[config.mk]
export PLATFORM = asap7
export DESIGN_NAME = chat_filter_multi
export DESIGN_NICKNAME = d
export VERILOG_FILES = /design/src/rtl/chat_pkg.sv /design/src/rtl/chat_filter_ch.sv /design/src/rtl/chat_filter_multi.sv
export SDC_FILE = /design/constraint.sdc
export NUM_CORES = 1
export LEC_CHECK = 0
export BUFFER_PORTS_ARGS = -buffer_cell BUFx4_ASAP7_75t_R
export CELL_PAD_IN_SITES_DETAIL_PLACEMENT = 0
export CELL_PAD_IN_SITES_GLOBAL_PLACEMENT = 1
export CORE_UTILIZATION = 40
export CORNER = TC
export CTS_CLUSTER_SIZE = 12
export DETAILED_ROUTE_END_ITERATION = 6
export PLACE_DENSITY = 0.66
export SLEW_MARGIN = 20
export SYNTH_ARGS = -nofsm -noshare
export SYNTH_HDL_FRONTEND = slang
export SYNTH_HIERARCHICAL = 1
export SYNTH_MINIMUM_KEEP_SIZE = 0
export SYNTH_SLANG_ARGS = --single-unit
[constraint.sdc]
# times in ps, capacitances in fF
create_clock -name clk -period 340 [get_ports clk]
set_input_delay 68 -clock clk [delete_from_list [all_inputs] [get_ports clk]]
set_output_delay 68 -clock clk [all_outputs]
set_load 10 [all_outputs]
[src/rtl/chat_pkg.sv]
// chat_pkg: shared types and constants for the multi-channel chatter filter.
package chat_pkg;
    typedef enum logic {CHAT_BLANK = 1'b0, CHAT_DEBOUNCE = 1'b1} chat_mode_e;
    typedef enum logic {CH_IDLE, CH_COUNT} ch_state_e;
    localparam logic RST_LEVEL = 1'b1;
endpackage

[src/rtl/chat_filter_ch.sv]
// chat_filter_ch: one channel -- synchroniser, blank/debounce FSM, hold counter, edge pulses.
module chat_filter_ch
    import chat_pkg::*;
#(
    parameter int CNT_W       = 4,
    parameter int HOLD        = 15,
    parameter int SYNC_STAGES = 2
) (
    input  logic       clk,
    input  logic       rst,
    input  logic       en,
    input  logic       abort,
    input  chat_mode_e mode,
    input  logic       in,
    output logic       out,
    output logic       rise,
    output logic       fall,
    output logic       busy
);
    localparam logic [CNT_W-1:0] LOAD = CNT_W'(HOLD - 1);

    logic [SYNC_STAGES-1:0] sync;
    ch_state_e              state;
    logic [CNT_W-1:0]       cnt;
    logic                   cand;
    logic                   s;

    assign s    = sync[SYNC_STAGES-1];
    assign busy = (state == CH_COUNT);

    always_ff @(posedge clk or negedge rst) begin
        if (!rst) begin
            sync  <= {SYNC_STAGES{RST_LEVEL}};
            out   <= RST_LEVEL;
            rise  <= 1'b0;
            fall  <= 1'b0;
            state <= CH_IDLE;
            cnt   <= '0;
            cand  <= RST_LEVEL;
        end else begin
            sync <= {sync[SYNC_STAGES-2:0], in};
            rise <= 1'b0;
            fall <= 1'b0;
            if (!en) begin
                state <= CH_IDLE;
                cnt   <= '0;
                out   <= s;
                rise  <= s & ~out;
                fall  <= ~s & out;
            end else if (abort) begin
                state <= CH_IDLE;
                cnt   <= '0;
            end else if (mode == CHAT_BLANK) begin
                // a falling edge passes at once, then out is pinned low for HOLD cycles
                if (state == CH_IDLE) begin
                    out  <= s;
                    rise <= s & ~out;
                    fall <= ~s & out;
                    if (!s && out) begin
                        state <= CH_COUNT;
                        cnt   <= LOAD;
                    end
                end else if (cnt != '0) begin
                    cnt <= cnt - 1'b1;
                end else begin
                    out   <= s;
                    rise  <= s;
                    state <= CH_IDLE;
                end
            end else begin
                if (state == CH_IDLE) begin
                    if (s != out) begin
                        cand  <= s;
                        cnt   <= LOAD;
                        state <= CH_COUNT;
                    end
                end else if (s != cand) begin
                    state <= CH_IDLE;
                end else if (cnt != '0) begin
                    cnt <= cnt - 1'b1;
                end else begin
                    out   <= cand;
                    rise  <= cand & ~out;
                    fall  <= ~cand & out;
                    state <= CH_IDLE;
                end
            end
        end
    end
endmodule

[src/rtl/chat_filter_multi.sv]
// chat_filter_multi: CH independent chatter filters sharing enable, mode and reset.
module chat_filter_multi
    import chat_pkg::*;
#(
    parameter int CH          = 4,
    parameter int CNT_W       = 4,
    parameter int HOLD        = 15,
    parameter int SYNC_STAGES = 2
) (
    input  logic          clk,
    input  logic          rst,
    input  logic          en,
    input  logic          mode,
    input  logic [CH-1:0] in,
    output logic [CH-1:0] out,
    output logic [CH-1:0] rise,
    output logic [CH-1:0] fall,
    output logic [CH-1:0] busy
);
    chat_mode_e mode_q;
    logic       abort;

    if (HOLD < 1 || HOLD > 2**CNT_W - 1) begin : g_hold_check
        $error("chat_filter_multi: HOLD must be in 1..2**CNT_W-1");
    end
    if (SYNC_STAGES < 2) begin : g_sync_check
        $error("chat_filter_multi: SYNC_STAGES must be at least 2");
    end

    // a mode change drops every channel back to IDLE for one cycle
    assign abort = (chat_mode_e'(mode) != mode_q);

    always_ff @(posedge clk or negedge rst) begin
        if (!rst) mode_q <= CHAT_BLANK;
        else      mode_q <= chat_mode_e'(mode);
    end

    for (genvar i = 0; i < CH; i++) begin : g_ch
        chat_filter_ch #(
            .CNT_W(CNT_W),
            .HOLD(HOLD),
            .SYNC_STAGES(SYNC_STAGES)
        ) u_ch (
            .clk(clk),
            .rst(rst),
            .en(en),
            .abort(abort),
            .mode(mode_q),
            .in(in[i]),
            .out(out[i]),
            .rise(rise[i]),
            .fall(fall[i]),
            .busy(busy[i])
        );
    end
endmodule

Word-level counts from Yosys, hierarchy flattened. Index checks and enable logic that the tools add are counted.

Register bits: 45. Bits in latches: 0. RAM bits: 0. ROM bits: 0. Bits of input ports: 8. Output and inout bits: 16. Logic and storage cells: 292. Memories kept: 0.

Add/sub/neg operators: 4. Multiply operators: 0. Div/mod/pow operators: 0. Magnitude comparators: 0. Equality and inequality tests: 38. Shift-type cells: 0. Multiplexer cells: 164. Bitwise operators: 33. Reduce and logical (&&, ||, !) cells: 24.

Operators by type and width (number): $mux W4 (36); $mux W1 (128); $reduce_and A5 Y1 (8); $ne A4 B4 Y1 const B (8); $ne A5 B1 Y1 const B (4); $ne A5 B2 Y1 const B (4); $ne A5 B5 Y1 const B (4); $not A1 Y1 (17); $and A1 B1 Y1 (16); $reduce_bool A4 Y1 (4); $sub A4 B1 Y4 const B (4); $ne A3 B2 Y1 const B (4); $ne A3 B3 Y1 const B (4); $reduce_and A3 Y1 (4); $ne A1 B1 Y1 (9); $logic_and A1 B1 Y1 (4); $logic_not A1 Y1 (4); $ne A2 B2 Y1 const B (1).

Logic depth before layout (Yosys ltp). Gate-level depths: netlist (run 1).

Word-level depth: 8. Depth in mapped cells: 6. Mapped depth without buffers: 5.

By module. Netlist (run 1), hierarchy kept.

Modules (own cells, without submodules): chat_filter_ch (times used 4, cells each 84, area an instance 10.891 um^2, seq. area each 4.170 um^2); chat_filter_multi (times used 1, cells each 4, area an instance 0.642 um^2, seq. area each 0.379 um^2).

Worst setup path before layout (run 1). No wires, ideal clock.

Path kind: register -> register. From: register mode_q. To: register g_ch[0].u_ch.cnt[3]. Library setup time: 20.5 ps. Arrival time: 237.2 ps. Data required time: 319.5 ps. Setup slack: 82.3 ps. Cell stages (with the launch flop): 6. Buffers on the path: 0. Clock period less this slack: 257.7 ps. Path through: DFFASRHQNx1 XNOR2x1 INVx1 AND3x1 AO32x1 AO221x2.

Longest elaborated chain between the ends: 3. Elaborated cells on any way between the ends: 8. Those cells by class: eq/ne (4); mux (3); reduce/logical (1).

Ends and longest elaborated chain: start, declared (line chat_filter_multi.sv:20) `chat_mode_e mode_q;`; start signal, assigned (line chat_filter_multi.sv:35) `else mode_q <= chat_mode_e'(mode);`; $ne A1 B1 Y1 (*) (line chat_filter_multi.sv:31) `assign abort = (chat_mode_e'(mode) != mode_q);`; net abort (line chat_filter_multi.sv:21) `logic abort;`; $ne A5 B2 Y1 (no source line) (tied with other cells); $reduce_and A3 Y1 (no source line) / $mux W4 (equally long branches); end signal, assigned (line chat_filter_ch.sv:64) `cnt <= cnt - 1'b1;`; end signal, assigned (line chat_filter_ch.sv:80) `cnt <= cnt - 1'b1;`; end, declared (line chat_filter_ch.sv:24) `logic [CNT_W-1:0] cnt;`.

The timed path passes the listed nets; every way through them passes the cells marked *. A chain may end at the register's enable or synchronous reset.

Final worst setup path (run 1).
From: register g_ch[0].u_ch.out. To: output port out[0].

RTL lines: start, declared (line chat_filter_ch.sv:15) `output logic out,`; start signal, assigned (line chat_filter_ch.sv:47) `out <= s;`; start signal, assigned (line chat_filter_ch.sv:56) `out <= s;`; start signal, assigned (line chat_filter_ch.sv:66) `out <= s;`; end, declared (line chat_filter_multi.sv:15) `output logic [CH-1:0] out,`.

No word-level cell between the ends.

==> results.json, run 1 <==
{
  "leakage_nw": 33.7,
  "ant_nets": 0,
  "final_cell_mix": "INVx1 (49), DFFASRHQNx1 (45), TIEHIx1 (45), AND3x1 (32), AO21x1 (32)",
  "utilization_pct": 46.8,
  "layout.cells.non_filler": 481,
  "syn_inst": 340,
  "regArea_um2": 17.1,
  "reg2reg_from": "mode_q$_DFF_PN0_",
  "first_iter_violations": 135,
  "min_path_type": "in2reg",
  "period_share_pct": 85.5,
  "worstPathCellList": "INVx2 -> BUFx4",
  "layout-drive-gt1-share_pct": 25.9,
  "die_h_um": 12.5,
  "grt_pass1_wl_mm": 1.36,
  "tightest_slew_ps": 130,
  "fillers": 611,
  "holdBufCountCts": 0,
  "cts_buffers": 5,
  "antenna_cells": 0,
  "clkSlewWorstSetupHoldPaths_ps": 41,
  "r2r_end": "g_ch[1].u_ch/cnt[3]$_DFFE_PN0P_",
  "num_rows": 38,
  "finalHoldViolations": 0,
  "max_cap_violations": 0,
  "synth_warnings": 36,
  "wire_per_inst_um": 1.71,
  "dieArea_um2": 157,
  "clock-sinks": 45,
  "crit_type": "reg2out",
  "grtUsageTotal_pct": 6.64,
  "cts_setup_buffers": 0,
  "grt-ovfl-total": 0,
  "hp-start": "in[0]",
  "clock_skew_ps": 5.32,
  "synth.area.top_cells": "DFFASRHQNx1 (39%), AND3x1 (6.3%), AO21x1 (6.3%)",
  "r2r_cells": 5,
  "synth_top_area_share_pct": 38.6,
  "avgSynthCellArea_um2": 0.130,
  "max_stage_delay_ps": 87,
  "rsz0062_at_grt": "no",
  "crit_arrival_ps": 223,
  "relSlewSlack_pct": 59.5,
  "fin_setup_tns_ps": 0,
  "drc": 0,
  "status": "completed",
  "clk_path_buf_depth": 2,
  "mostFrequentLayoutCell": "INVx1",
  "critPathCaptureType": "primary output",
  "cts-root-buf": "BUFx2",
  "synth-seq-cells": 45,
  "wl_m4_um": 59,
  "io_buffers": 23,
  "grt_pass1_vias": 2959,
  "hold_end": "g_ch[0].u_ch/sync[0]$_DFF_PN1_",
  "vdd.ir_drop.worst_mv": 2.67,
  "critPathLaunchType": "register",
  "cts_tree": "done",
  "fin_crit_ps": 291,
  "dr_wl_m3_um": 414,
  "io_pins": 24,
  "slew_viol_final": 0,
  "die_x_um": 12.5,
  "viasPerCell": 6.87,
  "syn_area_um2": 44.2,
  "wirelength_um": 821,
  "initial_core_util_pct": 41.1,
  "m2_length_um": 328,
  "powerDensity_nw_per_um2": 8160,
  "reg2reg_slack_ps": 51,
  "crit_slowest_cell": "DFFASRHQNx1",
  "fmax_ghz": 3.44,
  "critical_path.max_fanout": 9,
  "vias": 3303,
  "critPathRequiredTime_ps": 272,
  "grt_max_degree": 46,
  "gp_congestion": 0.505,
  "core_area_um2": 107,
  "seq_area_frac_synth_pct": 38.6,
  "syn_to_final_growth_pct": 13.7,
  "final-setup-viol-count": 0,
  "drt_pass1_iterations": 4,
  "multi_input_area_um2": 22.3,
  "num-nets-final": 412,
  "min_path_cells": 1,
  "post-place-cells": 473,
  "hpwlAfterDp_um": 588,
  "yosysUniqueCellTypes": 26,
  "clk_latency_ps": 56,
  "htreeDepth": 2,
  "synth_top_area_cell": "DFFASRHQNx1",
  "cts_resized": 0
}
## worst max path at each step
| stage | startpoint | endpoint | slack [ps] | cells after the start |
|---|---|---|---|---|
| finish | g_ch[0].u_ch/out$_DFFE_PN1P_ | out[0] | 49 | 2 |
| global placement | mode | g_ch[1].u_ch/cnt[3]$_DFFE_PN0P_ | 37 | 6 |
| detailed placement | mode | g_ch[1].u_ch/cnt[3]$_DFFE_PN0P_ | 35 | 6 |
| global route | g_ch[0].u_ch/out$_DFFE_PN1P_ | out[0] | 38 | 2 |
| floorplan | mode_q$_DFF_PN0_ | g_ch[0].u_ch/cnt[3]$_DFFE_PN0P_ | 82 | 5 |
| CTS | g_ch[1].u_ch/out$_DFFE_PN1P_ | out[1] | 46 | 2 |
## cells in the mapped netlist
cell type    instances
OR4x1                8
AND4x2               4
BUFx6f              12
AOI22x1              4
OA33x2               8
XNOR2x1              1
OR3x1               12
DFFASRHQNx1         45
AND3x1              32
OA211x2             12
OAI21x1              8
AO221x2              4
BUFx2                4
AND4x1               8
AOI21x1             12
AO32x1               4
INVx1               49
OA21x2              16
AO221x1              4
XOR2x1               4
AO21x1              32
TIEHIx1              5
AND2x2              12
NAND2x1             24
NOR2x1               8
INVx2                8
## registers in the layout, summed over array words and instances, names as in the netlist
name	count
g_ch.u_ch/rise	4
g_ch.u_ch/cand	4
g_ch.u_ch/busy	4
g_ch.u_ch/cnt	16
g_ch.u_ch/sync	8
g_ch.u_ch/fall	4
mode_q	1
g_ch.u_ch/out	4
## metrics by stage
step / cell area, µm² / power (mW) / hold slack, ps / setup slack (ps)
6_report: 50.3 / 0.410 / 11.7 / 49.3
5_1_grt: 50.3 / 0.426 / 6.35 / 37.9
4_1_cts: 50.3 / 0.414 / 9.05 / 46.1
3_5_place_dp: 49.4 / 0.317 / 47.2 / 34.7
3_3_place_gp: 49.4 / 0.318 / 46.9 / 37.5
2_1_floorplan: 46.0 / 0.290 / 41.3 / 82.3
## area by class of cell
class	instances	share of cell area (%)
Timing Repair Buffer	33	6.41
Sequential cell	45	33.9
Tie cell	45	3.92
Multi-Input combinational cell	217	44.3
Inverter	57	5.19
Tap cell	76	4.41
Clock buffer	8	1.83
## logic make-up after synthesis
logic type | share of synthesized area [%]
buffers and inverters | 10.5
flip-flops | 38.6
XOR/XNOR | 1.98
AO/OA/AOI/OAI | 26.3
other | 0.495
AND/OR/NAND/NOR | 22.2
## worst max-delay path: cells and delay by family (launching register included)
kind,cells,cell delay (ps)
buf+inv,2,78
flops,1,87
## report_power, final
group / leakage, nW / internal, mW / switching (mW) / total, mW
sequential: 7.26 / 0.130 / 0.0149 / 0.145
combinational: 25.3 / 0.0662 / 0.102 / 0.169
clock: 1.13 / 0.0469 / 0.0501 / 0.0971
## layer usage
metal | vias to the layer above | global-route usage (%) | part of all wire, %
M2 | 1839 | 15.6 | 40
M6 | 0 | 0 | 0
M4 | 27 | 1.69 | 7.2
M1 | 1268 | - | -
M3 | 169 | 13.5 | 50
M7 | - | 0 | 0
M5 | 0 | 1.64 | 2.2
Note: power is estimated with default switching activity, not from simulation.
==> inputs of run 2 (changes only) <==
Settings changed: CORE_UTILIZATION 40 to 38, CTS_BUF_LIST set to BUFx8_ASAP7_75t_R, PLACE_DENSITY 0.66 to 0.63.
==> run 2 against run 1 <==
Against the previous run: critical path type is now reg2reg; cell count up 0.62%; via count up 1.7%; register-to-register slack about the same; wire length up 4.4%; largest cell class unchanged; first-iteration DRC count down 27%.
==> results.json, run 2 (synthesized netlist as in run 1, its figures left out) <==
{
  "status": "completed",
  "tightest_slew_ps": 138,
  "cts_resized": 0,
  "clkSlewWorstSetupHoldPaths_ps": 18,
  "critPathRequiredTime_ps": 372,
  "finalHoldViolations": 0,
  "critical_path.max_fanout": 8,
  "min_path_cells": 1,
  "post-place-cells": 476,
  "vias": 3359,
  "fmax_ghz": 3.47,
  "grt_max_degree": 46,
  "r2r_end": "g_ch[3].u_ch/cnt[3]$_DFFE_PN0P_",
  "initial_core_util_pct": 39.1,
  "gp_congestion": 0.504,
  "relSlewSlack_pct": 56.9,
  "io_buffers": 23,
  "cts_tree": "done",
  "fin_crit_ps": 288,
  "syn_to_final_growth_pct": 14.3,
  "layout-drive-gt1-share_pct": 25.9,
  "reg.largest.list": "g_ch.u_ch/cnt: 16 flops, g_ch.u_ch/sync: 8 flops",
  "final-setup-viol-count": 0,
  "rsz0062_at_grt": "no",
  "layout.cells.non_filler": 484,
  "period_share_pct": 84.7,
  "finalPower_mw": 0.423,
  "critPathLaunchType": "register",
  "grtUsageTotal_pct": 6.63,
  "wl_m4_um": 61,
  "dieArea_um2": 163,
  "switchingPower_mw": 0.173,
  "first_iter_violations": 99,
  "crit_arrival_ps": 320,
  "htreeDepth": 2,
  "reg2reg_from": "mode_q$_DFF_PN0_",
  "die_x_um": 12.8,
  "viasPerCell": 6.94,
  "crit_type": "reg2reg",
  "min_path_type": "in2reg",
  "mostFrequentLayoutCell": "INVx1",
  "m2_length_um": 346,
  "top_register": "g_ch.u_ch/cnt",
  "dp_slack_ps": 31.3,
  "grt_pass1_wl_mm": 1.44,
  "cts_setup_buffers": 0,
  "holdBufCountCts": 0,
  "final_cell_mix": "INVx1 (50), DFFASRHQNx1 (45), TIEHIx1 (45), AND3x1 (32), AO21x1 (32)",
  "clock_skew_ps": 2.46,
  "largest_register_ffs": 16,
  "core_area_um2": 113,
  "netSwitchingFraction_pct": 40.9,
  "worstPathCellList": "XNOR2x1 -> INVx1 -> AND3x1 -> AO32x1 -> AO221x2",
  "wire_per_inst_um": 1.77,
  "p_seq_share_pct": 34.6,
  "ant_nets": 0,
  "grt_pass1_vias": 3046,
  "cp-endpoint": "g_ch[3].u_ch/cnt[3]$_DFFE_PN0P_",
  "powerDensity_nw_per_um2": 8360,
  "clock-sinks": 45,
  "crit_path_start": "mode_q$_DFF_PN0_",
  "max_stage_delay_ps": 67,
  "hpwlAfterDp_um": 585,
  "wirelength_um": 857,
  "clockPowerShare_pct": 25.4,
  "slew_viol_final": 0,
  "antenna_cells": 0,
  "io_pins": 24,
  "num_rows": 39,
  "drt_pass1_iterations": 4,
  "vdd.ir_drop.worst_mv": 3.15,
  "fin_setup_tns_ps": 0,
  "grt-ovfl-total": 0,
  "drc": 0,
  "clk_latency_ps": 49,
  "cts-root-buf": "BUFx8",
  "r2r_cells": 5,
  "cts_buffers": 5,
  "die_h_um": 12.8,
  "crit_slowest_cell": "DFFASRHQNx1",
  "critPathCaptureType": "register",
  "reg2reg_slack_ps": 52,
  "clk_path_buf_depth": 2,
  "pwr-share-comb_pct": 40.1,
  "p_int_mw": 0.250,
  "highest-signal-layer": "M5",
  "num-nets-final": 413,
  "dr_wl_m3_um": 431,
  "hold_slack_ps": 25.8,
  "leakage_nw": 34.0,
  "layout_setup_ws_ps": 52.0,
  "max_cap_violations": 0
}
==> run 2: cell count changes in the layout (fill, tap and decap cells not counted) <==
cell / change
BUFx3: +1
BUFx10: -1
INVx2: +2
INVx1: +1
BUFx2: -5
BUFx8: +3
==> run 2: area by class of cell <==
| cell class | count | area [µm²] |
|---|---|---|
| clock buffers | 5 | 0.875 |
| clock inverters | 3 | 0.160 |
| fillers | 607 | 62.6 |
| inverters | 57 | 2.61 |
| multi-input cells | 217 | 22.3 |
| flip-flops and latches | 45 | 17.1 |
| well taps | 78 | 2.27 |
| tie cells | 45 | 1.97 |
| repair buffers | 34 | 3.31 |
==> run 2: how the worst min path moves through the flow <==
stage / startpoint / end / slack (ps)
after floorplan: rst / g_ch[0].u_ch/cand$_DFFE_PN1P_ / 41
after global placement: g_ch[2].u_ch/sync[0]$_DFF_PN1_ / g_ch[2].u_ch/sync[1]$_DFF_PN1_ / 47
after detailed placement: g_ch[2].u_ch/sync[0]$_DFF_PN1_ / g_ch[2].u_ch/sync[1]$_DFF_PN1_ / 47
after CTS: in[1] / g_ch[1].u_ch/sync[0]$_DFF_PN1_ / 25
after global routing: in[1] / g_ch[1].u_ch/sync[0]$_DFF_PN1_ / 23
final: in[3] / g_ch[3].u_ch/sync[0]$_DFF_PN1_ / 26
==> run 2: power by group through the flow <==
stage          combinational [mW]  sequential, mW  clock, mW
2_1_floorplan               0.143           0.147          0
3_3_place_gp                0.171           0.149          0
3_5_place_dp                0.169           0.149          0
4_1_cts                     0.169           0.146      0.110
5_1_grt                     0.178           0.147      0.115
6_report                    0.169           0.146      0.107
==> run 2: through the flow <==
step	util, %	area, µm²
floorplan	-	46.0
global placement	43.7	49.5
detailed placement	43.7	49.5
CTS	44.7	50.5
global route	44.7	50.5
finish	44.7	50.5
==> run 2: layer usage <==
metal	global-route usage (%)	vias to the layer above
M7	0	-
M6	0	0
M5	1.63	0
M4	1.72	20
M3	13.3	171
M2	15.7	1898
M1	-	1270
==> run 2: critical path: cells and delay by family, from the launching register on <==
family | cells | cell delay [ps]
AOI/OAI and AO/OA | 2 | 74
DFF | 1 | 67
xor gates and xnor gates | 1 | 45
buffers and inverters | 1 | 45
and+or+nand+nor | 1 | 39
